===== src/rtl/fft_pkg.sv =====
// -----------------------------------------------------------------------------
// fft_pkg
// Shared definitions for the FFT twiddle path.
//   tw_state_t  : sequencer FSM states (IDLE, RUN, DONE)
//   TW_N, TW_W  : default FFT length and twiddle word width
//   LOG2N       : number of radix-2 stages for TW_N
//   STAGE_W/K_W : widths of the stage index and of the exponent k
//   tw_qtable() : elaboration-time builder for one quarter-wave cosine entry,
//                 T[m] = round(cos(2*pi*m/N) * (2^(W-1)-1)), m = 0..N/4
// -----------------------------------------------------------------------------
package fft_pkg;

  typedef enum logic [1:0] {
    IDLE = 2'd0,
    RUN  = 2'd1,
    DONE = 2'd2
  } tw_state_t;

  localparam int TW_N    = 16;
  localparam int TW_W    = 16;
  localparam int LOG2N   = $clog2(TW_N);
  localparam int STAGE_W = $clog2(LOG2N);
  localparam int K_W     = $clog2(TW_N / 2);

  // Only called with constant arguments, so the real math folds away at
  // elaboration. Entries are non-negative (first quadrant), so +0.5 then
  // truncation is round-to-nearest.
  function automatic int tw_qtable(input int m, input int n, input int w);
    real amp;
    real v;
    amp = real'((1 << (w - 1)) - 1);
    v   = $cos(2.0 * 3.14159265358979323846 * real'(m) / real'(n)) * amp;
    return $rtoi(v + 0.5);
  endfunction

endpackage


===== src/rtl/twiddle_qrom.sv =====
// -----------------------------------------------------------------------------
// twiddle_qrom
// Registered quarter-wave twiddle lookup. Folds exponent k (0..N/2-1) onto the
// quarter-wave cosine table and returns the sign-corrected cos/sin pair one
// clock after k is presented with en high.
// Ports:
//   clk, rst       : clock, asynchronous active-high reset
//   en             : pipeline enable; output register loads only when high
//   k   [KW-1:0]   : twiddle exponent
//   cos_q [W-1:0]  : signed cos(2*pi*k/N), registered
//   sin_q [W-1:0]  : signed sin(2*pi*k/N), registered
// -----------------------------------------------------------------------------
module twiddle_qrom
  import fft_pkg::*;
#(
  parameter int W  = TW_W,
  parameter int N  = TW_N,
  parameter int KW = $clog2(N / 2)
) (
  input  logic                clk,
  input  logic                rst,
  input  logic                en,
  input  logic [KW-1:0]       k,
  output logic signed [W-1:0] cos_q,
  output logic signed [W-1:0] sin_q
);

  localparam int Q = N / 4;
  localparam logic [KW:0] HALF = (KW + 1)'(N / 2);
  localparam logic [KW:0] QTR  = (KW + 1)'(N / 4);

  // Q+1 entries need exactly KW index bits because Q = 2^(KW-1).
  logic signed [W-1:0] qtab [0:Q];

  for (genvar m = 0; m <= Q; m++) begin : g_tab
    localparam int TV = tw_qtable(m, N, W);
    assign qtab[m] = TV[W-1:0];
  end

  logic [KW:0]         kx;
  logic [KW-1:0]       cidx;
  logic [KW-1:0]       sidx;
  logic                cneg;
  logic signed [W-1:0] cos_d;
  logic signed [W-1:0] sin_d;

  // Second quadrant (k > N/4): cos is the mirrored entry negated, sin is
  // read straight from the table. Table magnitudes never reach 2^(W-1), so
  // the negation cannot overflow.
  always_comb begin
    kx = {1'b0, k};
    if (kx <= QTR) begin
      cidx = KW'(kx);
      sidx = KW'(QTR - kx);
      cneg = 1'b0;
    end else begin
      cidx = KW'(HALF - kx);
      sidx = KW'(kx - QTR);
      cneg = 1'b1;
    end
    cos_d = cneg ? -qtab[cidx] : qtab[cidx];
    sin_d = qtab[sidx];
  end

  always_ff @(posedge clk or posedge rst) begin
    if (rst) begin
      cos_q <= '0;
      sin_q <= '0;
    end else if (en) begin
      cos_q <= cos_d;
      sin_q <= sin_d;
    end
  end

endmodule


===== src/rtl/twiddle_sequencer.sv =====
// -----------------------------------------------------------------------------
// twiddle_sequencer
// Emits the ordered twiddle stream for a radix-2 FFT: stage s = 0..log2N-1
// (outer), butterfly b = 0..N/2-1 (inner), one cos/sin pair per butterfly.
// Two pipeline stages: exponent/table-read register (twiddle_qrom plus the
// stage/k/valid tags), then the output register.
// Build option: define TWIDDLE_DIF_EN for decimation-in-frequency ordering
// k = (b mod N/2^(s+1)) * 2^s; default is DIT, k = (b mod 2^s) * N/2^(s+1).
// Ports:
//   clk, rst        : clock, asynchronous active-high reset
//   start           : one-cycle request, honoured only in IDLE
//   busy            : high while the sequence runs (FSM in RUN)
//   done            : one-cycle pulse after the final handshake
//   tw_valid/ready  : output handshake
//   tw_cos, tw_sin  : signed Q1.(W-1) twiddle pair (sin without the minus)
//   tw_stage, tw_k  : stage and exponent of the presented pair
//   dbg_state       : current FSM state, for observation only
// Handshake: a pair transfers on a cycle where tw_valid && tw_ready. Once
// tw_valid is high it stays high, with tw_cos/tw_sin/tw_stage/tw_k stable,
// until that transfer happens. The whole pipeline and the counters advance
// only when the output register is empty or being drained.
// -----------------------------------------------------------------------------
module twiddle_sequencer
  import fft_pkg::*;
#(
  parameter int W = TW_W,
  parameter int N = TW_N
) (
  input  logic                          clk,
  input  logic                          rst,
  input  logic                          start,
  output logic                          busy,
  output logic                          done,
  output logic                          tw_valid,
  input  logic                          tw_ready,
  output logic signed [W-1:0]           tw_cos,
  output logic signed [W-1:0]           tw_sin,
  output logic [$clog2($clog2(N))-1:0]  tw_stage,
  output logic [$clog2(N/2)-1:0]        tw_k,
  output tw_state_t                     dbg_state
);

  localparam int L  = $clog2(N);
  localparam int SW = $clog2(L);
  localparam int KW = $clog2(N / 2);

  tw_state_t           state;
  tw_state_t           state_nxt;
  logic [SW-1:0]       s_cnt;
  logic [KW-1:0]       b_cnt;
  logic [KW-1:0]       k_cur;
  logic                all_issued;
  logic                en;
  logic                issue;
  logic                last_pair;
  logic                last_hs;
  logic                v1;
  logic [SW-1:0]       s1;
  logic [KW-1:0]       k1;
  logic signed [W-1:0] cos1;
  logic signed [W-1:0] sin1;

  assign en        = !tw_valid || tw_ready;
  assign last_pair = (s_cnt == SW'(L - 1)) && (b_cnt == KW'(N / 2 - 1));
  assign dbg_state = state;

  // Exponent from the counters. Shifting within a KW-bit result drops the
  // high bits of b, which is exactly the "mod" in both orderings
  // (shift distance KW-s for DIT, s for DIF).
  always_comb begin
`ifdef TWIDDLE_DIF_EN
    k_cur = b_cnt << s_cnt;
`else
    k_cur = b_cnt << (KW - int'(s_cnt));
`endif
  end

  // ---------------- FSM: state register ----------------
  always_ff @(posedge clk or posedge rst) begin
    if (rst) state <= IDLE;
    else     state <= state_nxt;
  end

  // ---------------- FSM: next state ----------------
  always_comb begin
    state_nxt = state;
    case (state)
      IDLE:    if (start)   state_nxt = RUN;
      RUN:     if (last_hs) state_nxt = DONE;
      DONE:    state_nxt = IDLE;
      default: state_nxt = IDLE;
    endcase
  end

  // ---------------- FSM: outputs ----------------
  // The first pair is issued in the same cycle start is accepted, so it
  // reaches the output two cycles later. The final handshake is the one that
  // drains the output register once everything is issued and stage 1 is empty.
  always_comb begin
    busy    = (state == RUN);
    done    = (state == DONE);
    issue   = en && (((state == IDLE) && start) || ((state == RUN) && !all_issued));
    last_hs = (state == RUN) && all_issued && !v1 && tw_valid && tw_ready;
  end

  // ---------------- stage/butterfly counters ----------------
  always_ff @(posedge clk or posedge rst) begin
    if (rst) begin
      s_cnt      <= '0;
      b_cnt      <= '0;
      all_issued <= 1'b0;
    end else begin
      if (issue) begin
        if (last_pair) begin
          s_cnt <= '0;
          b_cnt <= '0;
        end else if (b_cnt == KW'(N / 2 - 1)) begin
          b_cnt <= '0;
          s_cnt <= s_cnt + SW'(1);
        end else begin
          b_cnt <= b_cnt + KW'(1);
        end
      end
      if (state == DONE)          all_issued <= 1'b0;
      else if (issue && last_pair) all_issued <= 1'b1;
    end
  end

  // ---------------- pipeline stage 1: table read + tags ----------------
  twiddle_qrom #(
    .W  (W),
    .N  (N),
    .KW (KW)
  ) u_qrom (
    .clk   (clk),
    .rst   (rst),
    .en    (en),
    .k     (k_cur),
    .cos_q (cos1),
    .sin_q (sin1)
  );

  always_ff @(posedge clk or posedge rst) begin
    if (rst) begin
      v1 <= 1'b0;
      s1 <= '0;
      k1 <= '0;
    end else if (en) begin
      v1 <= issue;
      s1 <= s_cnt;
      k1 <= k_cur;
    end
  end

  // ---------------- pipeline stage 2: output register ----------------
  always_ff @(posedge clk or posedge rst) begin
    if (rst) begin
      tw_valid <= 1'b0;
      tw_stage <= '0;
      tw_k     <= '0;
      tw_cos   <= '0;
      tw_sin   <= '0;
    end else if (en) begin
      tw_valid <= v1;
      tw_stage <= s1;
      tw_k     <= k1;
      tw_cos   <= cos1;
      tw_sin   <= sin1;
    end
  end

endmodule

===== config.mk =====
export PLATFORM = asap7
export DESIGN_NAME = twiddle_sequencer
export DESIGN_NICKNAME = d
export VERILOG_FILES = /design/src/rtl/fft_pkg.sv /design/src/rtl/twiddle_qrom.sv /design/src/rtl/twiddle_sequencer.sv
export SDC_FILE = /design/constraint.sdc
export NUM_CORES = 1
export LEC_CHECK = 0
export ABC_AREA = 1
export BUFFER_PORTS_ARGS = -buffer_cell BUFx2_ASAP7_75t_R
export CORE_MARGIN = 0.75
export CORE_UTILIZATION = 25
export CORNER = BC
export CTS_BUF_LIST = BUFx8_ASAP7_75t_R BUFx16f_ASAP7_75t_R
export DETAILED_ROUTE_END_ITERATION = 8
export HOLD_SLACK_MARGIN = 10.0
export SLEW_MARGIN = 5
export SYNTH_ARGS = -nofsm -noshare
export SYNTH_HDL_FRONTEND = slang
export SYNTH_SLANG_ARGS = --single-unit
export TNS_END_PERCENT = 10

===== constraint.sdc =====
# times in ps, capacitances in fF
create_clock -name clk -period 315 [get_ports clk]
set_input_delay 47.25 -clock clk [delete_from_list [all_inputs] [get_ports clk]]
set_output_delay 47.25 -clock clk [all_outputs]
set_load 1 [all_outputs]

==> flow_metrics.py, run 1 <==
metrics = {
    "timing": {
        "grt_setup_unrepaired": "no",
        "setup_violations": 0,
        "whs_ps": 32.7,
        "slew_headroom_pct": 38.5,
        "clock_skew_ps": 1.87,
        "finalCriticalPeriod_ps": 244,
        "setup_tns_ps": 0,
        "clock.fmax_mhz": 4090,
        "fin_ws_ps": 70.6,
        "period_share_pct": 77.6,
        "final_max_slew_viol_count": 0,
        "tightestPinTransition_ps": 197,
        "finalHoldViolCount": 0,
    },
    "die": {
        "start_util_pct": 25.7,
        "io_pins": 46,
        "rows": 47,
        "die_x_um": 14.5,
        "dieArea_um2": 210,
        "core_region_area_um2": 164,
        "die-height_um": 14.5,
    },
    "route": {
        "m3_length_um": 335,
        "drt_iter0_markers": 33,
        "post_drt_wl_per_cell_um": 1.46,
        "drc_errors": 0,
        "m2_length_um": 283,
        "drtPass1Iterations": 2,
        "vias_per_cell": 5.34,
        "wl_um": 690,
        "vias": 2517,
        "wl_m4_um": 49,
        "antenna_left": 0,
    },
    "place": {
        "place_area_um2": 48.7,
        "portBuffers": 44,
        "place_congestion": 0.515,
        "pre_cts_ws_ps": 77.5,
        "dpl.cell_count": 456,
        "dp_hpwl_um": 502,
    },
    "setup_path": {
        "worstPathRequired_ps": 347,
        "endpoint_kind": "flop",
        "crit_path_max_fanout": 63,
        "arrival_ps": 276,
        "critical_path_class": "reg2reg",
        "cp-start-kind": "flop",
    },
    "layout": {
        "final_layout_size_suffix_gt1_share_pct": 21.5,
        "num_antenna_cells": 0,
        "finish.instance_area_um2": 50.7,
        "stdcell_count": 471,
        "fill_cells": 803,
        "area_growth_pct": 20.0,
        "fin_nets": 377,
        "mostFrequentLayoutCells": "DFFASRHQNx1 (58), TIEHIx1 (58), NOR2x1 (44), BUFx2 (44), INVx1 (40)",
        "final_util_pct": 30.8,
    },
    "synth": {
        "yosys.area_share.adder_pct": 0,
        "yosysSeqAreaShare_pct": 52.0,
        "synth-seq-cells": 58,
        "synth_compound_area_share_pct": 16.5,
        "synth-simple-area-share_pct": 19.3,
        "synth_warnings": 1,
        "synth_cell_type_count": 27,
        "netlist_instances": 286,
        "yosys.area.top_type": "DFFASRHQNx1",
        "syn-cell-area_um2": 42.3,
        "synth_area_leaders": "DFFASRHQNx1 (52%), NOR2x1 (9.1%), AO21x1 (7.0%), AOI21x1 (4.4%), INVx1 (4.0%)",
        "synth_top_area_share_pct": 52.0,
        "synth.avg_cell_area_um2": 0.148,
        "synth-xor-area-share_pct": 2.28,
        "synth_comb_area_leader": "simple AND/OR/NAND/NOR gates",
    },
    "pwr": {
        "powerDensity_nw_per_um2": 31500,
        "power.total_mw": 1.59,
        "peakVddDrop_v": 0.00468,
        "p_leak_nw": 21.7,
    },
    "clock_network": {
        "cts_tree": "done",
        "clock_sinks": 58,
        "cts_hold_buf": 0,
        "clock_latency_ps": 39,
        "cts_resized": 0,
        "clk_pin_slew_ps": 10,
        "cts_post_setup_buffers_inserted": 0,
        "clock_path_buffers": 2,
        "cts_buffers": 9,
        "cts-root-buf": "BUFx8",
        "htreeDepth": 3,
    },
    "grt": {
        "grt-ovfl-total": 0,
        "grt_max_degree": 64,
        "grt_pass1_wl_um": 1190,
        "grt_pass1_vias": 2441,
        "grt_usage_pct": 4.45,
    },
    "run": {
        "max_cap_viol_count": 0,
    },
    "hold_path": {
        "hold_class": "in2reg",
    },
    "outcome": {
        "status": "completed",
    },
}
-- cell usage after synthesis --
library cell and n:
AND2x2 3, AND2x4 1, AND3x1 3, AO21x1 34, AOI21x1 16, AOI22x1 6, BUFx2 22, BUFx3 1
BUFx6f 3, DFFASRHQNx1 58, INVx1 39, INVx2 3, INVx3 1, NAND2x1 19, NAND2x2 2, NAND3x1 4
NOR2x1 44, NOR2x2 2, NOR3x1 3, OA21x2 2, OAI21x1 9, OR2x2 2, OR4x1 1, TIEHIx1 1
TIELOx1 1, XNOR2x2 1, XOR2x2 5
-- logic make-up after synthesis --
logic type,after synthesis
AOI/OAI and AO/OA,67
xor gates and xnor gates,6
buffers and inverters,69
DFF,58
other,2
and+or+nand+nor,84
-- power breakdown --
group          internal [mW]  total (mW)  switching (mW)  leakage [nW]
Clock                  0.148       0.250           0.102          1.67
Sequential             0.480       0.588           0.108          6.70
Combinational          0.340       0.757           0.416          13.3
-- registers in the layout (all words and copies together), names as in the netlist --
name and count:
tw_cos 11, u_qrom.cos_q 11, tw_sin 8, u_qrom.sin_q 8, b_cnt 3, k1 3
tw_k 3, dbg_state 2, s1 2, s_cnt 2, tw_stage 2, all_issued 1
tw_valid 1, v1 1
-- final cells by class --
type	instances	area, µm²	share of cell area, %
inverter	43	1.97	3.88
tie	59	2.58	5.09
clock buffer	10	1.75	3.45
sequential	58	22.0	43.4
tap	94	2.74	5.41
clock inverter	5	0.277	0.546
multi-input combinational	157	16.1	31.8
timing repair buffer	45	3.30	6.50
-- worst max-delay path: stages (launching register included) --
cell	delay, ps
DFFASRHQNx1	51
NOR2x2	12
BUFx3	47
NOR2x1	55
NAND2x2	21
OAI21x1	10
-- final timing paths --
| path | startpoint | endpoint | slack (ps) | cells after the start |
|---|---|---|---|---|
| max in group asynchronous | rst | u_qrom.cos_q[13] | 228 | 2 |
| worst min-delay path | start | dbg_state[0] | 33 | 3 |
| worst min register to register | v1 | tw_valid | 38 | 1 |
| min in group asynchronous | rst | tw_sin[12] | 49 | 2 |
| worst max register to register | tw_valid | u_qrom.sin_q[8] | 71 | 5 |
| worst max-delay path | tw_valid | u_qrom.sin_q[8] | 71 | 5 |
-- metal layers --
metal	GRT usage, %	part of all wire, %	up-vias
M1	-	-	989
M2	9.65	41	1407
M3	8.40	49	85
M4	2.52	7.1	36
M5	1.31	3.0	0
M6	0	0	0
M7	0	0	-
Note: power is estimated with default switching activity, not from simulation.
==> run 2: changes to the inputs <==
--- a/config.mk
+++ b/config.mk
@@ -5,7 +5,7 @@
 export SDC_FILE = /design/constraint.sdc
 export NUM_CORES = 1
 export LEC_CHECK = 0
-export ABC_AREA = 1
+export ABC_AREA = 0
 export BUFFER_PORTS_ARGS = -buffer_cell BUFx2_ASAP7_75t_R
 export CORE_MARGIN = 0.75
 export CORE_UTILIZATION = 25
==> constraint.sdc (replaced) <==
# times in ps, capacitances in fF
create_clock -name clk -period 231 [get_ports clk]
set_input_delay 34.65 -clock clk [delete_from_list [all_inputs] [get_ports clk]]
set_output_delay 34.65 -clock clk [all_outputs]
set_load 1 [all_outputs]
==> run 2 against run 1 <==
Die area fell by 2.2%. Synthesized area fell by 2.4%. Largest power group unchanged. Routed wire length fell by 1.9%. Sequential power rose by 44%. Cell count fell by 2.1%. Worst hold slack got worse by 24 ps. Power rose by 44%. Design area fell by 1.2%. Critical path depth did not move. Synthesized cell count fell by 4.5%.
==> flow_metrics.py, run 2 <==
metrics = {
    "timing": {
        "clock.fmax_mhz": 5050,
        "finalHoldViolCount": 0,
        "setup_violations": 0,
        "clock_skew_ps": 1.71,
        "slew_headroom_pct": 60.8,
        "period_share_pct": 85.7,
        "grt_setup_unrepaired": "no",
        "setup_tns_ps": 0,
        "final_max_slew_viol_count": 0,
        "finalCriticalPeriod_ps": 198,
        "tightestPinTransition_ps": 125,
    },
    "outcome": {
        "status": "completed",
    },
    "synth": {
        "yosysSeqAreaShare_pct": 53.3,
        "synth.avg_cell_area_um2": 0.151,
        "synth_top_area_share_pct": 53.3,
        "syn-cell-area_um2": 41.2,
        "synth.most_common_cell": "DFFASRHQNx1",
        "yosys.area.top_type": "DFFASRHQNx1",
        "synth-seq-cells": 58,
        "async_reset_ff_share_pct": 100,
        "ys.flop_type": "DFFASRHQNx1",
        "synth_warnings": 1,
        "synth_cell_type_count": 33,
        "netlist_instances": 273,
        "synthTopCellsByCount": "DFFASRHQNx1 (58), INVx1 (38), NAND2x1 (36)",
        "synth_area_leaders": "DFFASRHQNx1 (53%), OA21x2 (8.7%), NAND2x1 (7.6%), BUFx2 (4.1%), INVx1 (4.0%)",
    },
    "clock_network": {
        "clock_latency_ps": 39,
        "htreeDepth": 3,
        "cts_buffers": 9,
        "cts_post_setup_buffers_inserted": 0,
        "cts-root-buf": "BUFx8",
        "cts_hold_buf": 0,
        "clock_sinks": 58,
        "clock_path_buffers": 2,
        "cts_resized": 0,
        "clk_pin_slew_ps": 10,
        "cts_tree": "done",
    },
    "run": {
        "max_cap_viol_count": 0,
    },
    "grt": {
        "grt_usage_pct": 4.36,
        "grt-ovfl-total": 0,
        "grt_pass1_vias": 2497,
        "grt_max_degree": 59,
        "grt_pass1_wl_um": 1160,
    },
    "die": {
        "core_region_area_um2": 162,
        "io_pins": 46,
        "die_x_um": 14.3,
        "die-height_um": 14.3,
        "dieArea_um2": 206,
        "rows": 47,
        "start_util_pct": 25.4,
    },
    "layout": {
        "mostFrequentLayoutCells": "DFFASRHQNx1 (58), TIEHIx1 (58), BUFx2 (44), INVx1 (39), NAND2x1 (36)",
        "num_antenna_cells": 0,
        "stdcell_count": 461,
        "area_growth_pct": 21.4,
        "fill_cells": 771,
        "fin_nets": 367,
        "multi_input_area_um2": 15.2,
        "final_util_pct": 30.8,
        "final_layout_size_suffix_gt1_share_pct": 35.4,
        "ff_latch_area_um2": 22.0,
        "reg.largest.list": "tw_cos (11), u_qrom.cos_q (11)",
    },
    "route": {
        "vias_per_cell": 5.44,
        "drc_errors": 0,
        "vias": 2507,
        "wl_um": 677,
        "antenna_left": 0,
        "drt_iter0_markers": 82,
        "drtPass1Iterations": 4,
        "post_drt_wl_per_cell_um": 1.47,
    },
    "setup_path": {
        "cpMaxStageDelayCell": "DFFASRHQNx1",
        "worstPathCellList": "NOR3x1, NAND2x1, INVx1, OR3x1, AOI22x1",
        "reg2reg_slack_ps": 33,
        "endpoint_kind": "flop",
        "reg2reg_to": "u_qrom.cos_q[5]",
        "reg2reg_depth": 5,
        "crit_path_max_fanout": 10,
        "worstPathRequired_ps": 256,
        "r2r_start": "s_cnt[1]",
        "cp_slowest_stage_delay_ps": 69,
        "arrival_ps": 223,
        "critical_path_class": "reg2reg",
        "cp-start-kind": "flop",
    },
    "pwr": {
        "peakVddDrop_v": 0.00738,
        "p_leak_nw": 22.5,
        "powerDensity_nw_per_um2": 46000,
    },
    "hold_path": {
        "hold_class": "in2async",
    },
    "place": {
        "portBuffers": 44,
        "place_congestion": 0.549,
        "dpl.cell_count": 446,
        "dp_hpwl_um": 478,
    },
}
==> run 2: cell count changes after synthesis, moves of 7 or more <==
cell	change
AND2x2	+7
AO21x1	-23
AOI21x1	-12
NAND2x1	+17
NOR2x1	-34
OA21x2	+33
==> run 2: critical path: cells and delay by family, from the launching register on <==
kind	cells	cell delay, ps
AOI/OAI and AO/OA	1	11
DFF	1	69
and+or+nand+nor	3	94
buffers and inverters	1	8
==> run 2: routing by layer <==
layer | up-vias | wire length [µm] | global-route usage (%)
M7 | - | 0 | 0
M6 | 0 | 0 | 0
M5 | 0 | 26 | 2.10
M4 | 38 | 46 | 1.91
M3 | 109 | 325 | 8.17
M2 | 1393 | 278 | 9.32
M1 | 967 | - | -
==> run 2: metrics by stage <==
step | power [mW] | instance area [µm²] | hold slack (ps) | setup WS, ps
6_report | 2.30 | 50.1 | 9.07 | 33.0
5_1_grt | 2.40 | 50.1 | 18.1 | 26.4
3_5_place_dp | 1.98 | 48.0 | 38.7 | 34.4
4_1_cts | 2.33 | 50.1 | 18.4 | 33.4
3_3_place_gp | 1.97 | 48.0 | 39.0 | 38.7
2_1_floorplan | 1.81 | 43.7 | 37.5 | 59.7
==> run 2: cells by family (layout without fill, tap and decap cells) <==
| kind of cell | Yosys count | in the layout | share of synthesized area (%) |
|---|---|---|---|
| other | 2 | 59 | 0.212 |
| xor gates and xnor gates | 7 | 7 | 2.76 |
| and+or+nand+nor | 72 | 72 | 15.8 |
| buffers and inverters | 66 | 103 | 9.51 |
| AOI/OAI and AO/OA | 68 | 68 | 18.4 |
| DFF | 58 | 58 | 53.3 |
==> run 2: final cells by class <==
type	instances	share of cell area, %
flip-flops and latches	58	43.9
multi-input cells	147	30.4
repair buffers	48	7.34
well taps	94	5.47
tie cells	59	5.15
inverters	40	3.64
clock buffers	10	3.49
clock inverters	5	0.553
==> run 2: how the worst max path moves through the flow <==
stage / startpoint / to / slack [ps] / depth (start not counted)
5_1_grt: s_cnt[0] / u_qrom.cos_q[5] / 26 / 5
4_1_cts: s_cnt[0] / u_qrom.cos_q[5] / 33 / 5
3_3_place_gp: s_cnt[0] / u_qrom.cos_q[5] / 39 / 5
2_1_floorplan: b_cnt[1] / u_qrom.sin_q[10] / 60 / 5
3_5_place_dp: s_cnt[0] / u_qrom.cos_q[5] / 34 / 5
6_report: s_cnt[1] / u_qrom.cos_q[5] / 33 / 5
==> run 2: report_power, final <==
group	total (mW)	switching, mW	internal [mW]
clock	0.342	0.140	0.201
combinational	1.11	0.509	0.605
sequential	0.848	0.162	0.686
==> run 3: changes to the inputs <==
--- a/config.mk
+++ b/config.mk
@@ -7,12 +7,15 @@
 export LEC_CHECK = 0
 export ABC_AREA = 0
 export BUFFER_PORTS_ARGS = -buffer_cell BUFx2_ASAP7_75t_R
+export CELL_PAD_IN_SITES_DETAIL_PLACEMENT = 0
+export CELL_PAD_IN_SITES_GLOBAL_PLACEMENT = 1
 export CORE_MARGIN = 0.75
 export CORE_UTILIZATION = 25
 export CORNER = BC
 export CTS_BUF_LIST = BUFx8_ASAP7_75t_R BUFx16f_ASAP7_75t_R
 export DETAILED_ROUTE_END_ITERATION = 8
 export HOLD_SLACK_MARGIN = 10.0
+export PLACE_DENSITY_LB_ADDON = 0.1
 export SLEW_MARGIN = 5
 export SYNTH_ARGS = -nofsm -noshare
 export SYNTH_HDL_FRONTEND = slang
==> run 3 against run 2 <==
Critical path depth unchanged. Worst setup slack lost 0.82 ps. Fmax is 0.41% lower. Global-route usage grew 0.41 points. Count of clock-buffer cells in the layout increased by 2. First-iteration DRC count shrank 35%. Power grew 2.4%. Worst hold slack improved by 7.4 ps. Die area unchanged. Combinational power about the same. Largest cell class unchanged. Largest power group unchanged.
==> flow_metrics.py, run 3 (synthesis results as in run 2) <==
metrics = {
    "outcome": {
        "status": "completed",
    },
    "timing": {
        "clock.fmax_mhz": 5030,
        "period_share_pct": 86.1,
        "finalCriticalPeriod_ps": 199,
        "final_max_slew_viol_count": 0,
        "setup_tns_ps": 0,
        "setup_violations": 0,
        "tightestPinTransition_ps": 88.6,
        "clock_skew_ps": 1.79,
        "slew_headroom_pct": 72.3,
        "grt_setup_unrepaired": "no",
        "finalHoldViolCount": 0,
    },
    "clock_network": {
        "clk_pin_slew_ps": 10,
        "clock_sinks": 58,
        "cts-root-buf": "BUFx8",
        "cts_hold_buf": 0,
        "cts_buffers": 9,
        "cts_post_setup_buffers_inserted": 0,
        "clock_path_buffers": 2,
        "cts_tree": "done",
        "clock_latency_ps": 40,
        "htreeDepth": 3,
        "cts_resized": 0,
    },
    "grt": {
        "grt-ovfl-total": 0,
        "grt_pass1_vias": 2328,
        "grt_max_degree": 59,
        "grt_pass1_wl_um": 1200,
        "grt_usage_pct": 4.77,
    },
    "pwr": {
        "p_clk_share_pct": 16.2,
        "powerDensity_nw_per_um2": 46600,
        "peakVddDrop_v": 0.00588,
        "p_leak_nw": 22.9,
        "power_frac_comb_pct": 48.0,
        "p_int_mw": 1.54,
        "p_sw_share_pct": 34.8,
        "seqPwrFrac_pct": 35.7,
        "switchingPower_mw": 0.821,
    },
    "setup_path": {
        "critical_path_class": "reg2reg",
        "arrival_ps": 225,
        "crit_path_max_fanout": 10,
        "reg2reg_depth": 5,
        "endpoint_kind": "flop",
        "cp-start-kind": "flop",
        "worstPathRequired_ps": 257,
    },
    "die": {
        "rows": 47,
        "dieArea_um2": 206,
        "die-height_um": 14.3,
        "die_x_um": 14.3,
        "io_pins": 46,
        "core_region_area_um2": 162,
        "start_util_pct": 25.4,
    },
    "layout": {
        "finish.instance_area_um2": 50.6,
        "reg.largest.list": "tw_cos (11), u_qrom.cos_q (11)",
        "area_growth_pct": 22.8,
        "fin_nets": 371,
        "final_layout_size_suffix_gt1_share_pct": 36.3,
        "fill_cells": 832,
        "final_util_pct": 31.2,
        "mostFrequentLayoutCells": "DFFASRHQNx1 (58), TIEHIx1 (58), BUFx2 (44), INVx1 (39), NAND2x1 (36)",
        "num_antenna_cells": 0,
    },
    "route": {
        "wl_um": 741,
        "vias_per_cell": 5.38,
        "drc_errors": 0,
        "post_drt_wl_per_cell_um": 1.59,
        "drtPass1Iterations": 4,
        "antenna_left": 0,
        "drt_iter0_markers": 53,
        "vias": 2506,
    },
    "place": {
        "place_congestion": 0.520,
        "portBuffers": 44,
        "dp_hpwl_um": 518,
        "place_area_um2": 48.3,
    },
    "hold_path": {
        "hold_class": "in2async",
    },
    "run": {
        "max_cap_viol_count": 0,
    },
}
[run 3: cell count changes in the layout (fill, tap and decap cells not counted), sizes merged]
cell  before  now
BUF       58   64
INV       45   44
[run 3: per-stage QoR]
step	cells	total power, mW	setup slack [ps]	hold WS (ps)
final	466	2.36	32.1	16.4
after global routing	466	2.47	25.7	17.7
after CTS	466	2.39	32.4	17.4
after detailed placement	450	2.00	34.4	39.3
after global placement	450	2.00	37.8	39.8
after floorplan	330	1.81	59.7	37.5
[run 3: power by group through the flow]
stage	sequential [mW]	combinational [mW]	clock (mW)
after CTS	0.846	1.15	0.393
after global routing	0.857	1.21	0.407
after detailed placement	0.853	1.15	0
after global placement	0.854	1.15	0
final	0.843	1.13	0.382
after floorplan	0.812	1.00	0
[run 3: worst paths after layout]
kind,slack (ps),endpoint,startpoint
worst max-delay path,32,u_qrom.cos_q[0],s_cnt[1]
worst min-delay path,16,tw_k[1],rst
worst max register to register,32,u_qrom.cos_q[0],s_cnt[1]
worst min register to register,40,all_issued,all_issued
max in group asynchronous,190,b_cnt[0],rst
min in group clk,20,dbg_state[0],start
[run 3: cell type report]
cell class | count | area, µm² | share of cell area (%)
Tie cell | 59 | 2.58 | 5.10
Clock buffer | 12 | 2.10 | 4.15
Multi-Input combinational cell | 147 | 15.2 | 30.1
Clock inverter | 4 | 0.204 | 0.403
Tap cell | 94 | 2.74 | 5.41
Sequential cell | 58 | 22.0 | 43.4
Timing Repair Buffer | 52 | 3.97 | 7.83
Inverter | 40 | 1.82 | 3.60
[run 3: critical path: stages, from the launching register on]
cell	delay, ps
DFFASRHQNx1	68
AND2x2	25
AO211x2	23
NAND2x2	16
OAI21x1	29
OA21x2	23
[run 3: metal layers]
layer  share of wire (%)  vias to the layer above  global-route usage, %  wire length (µm)
M7                     0                        -                      0                 0
M6                     0                        0                      0                 0
M5                   4.2                        0                   2.80                31
M4                   5.1                       36                   1.82                38
M3                    45                       76                   8.22               337
M2                    45                     1417                   10.9               333
M1                     -                      977                      -                 -
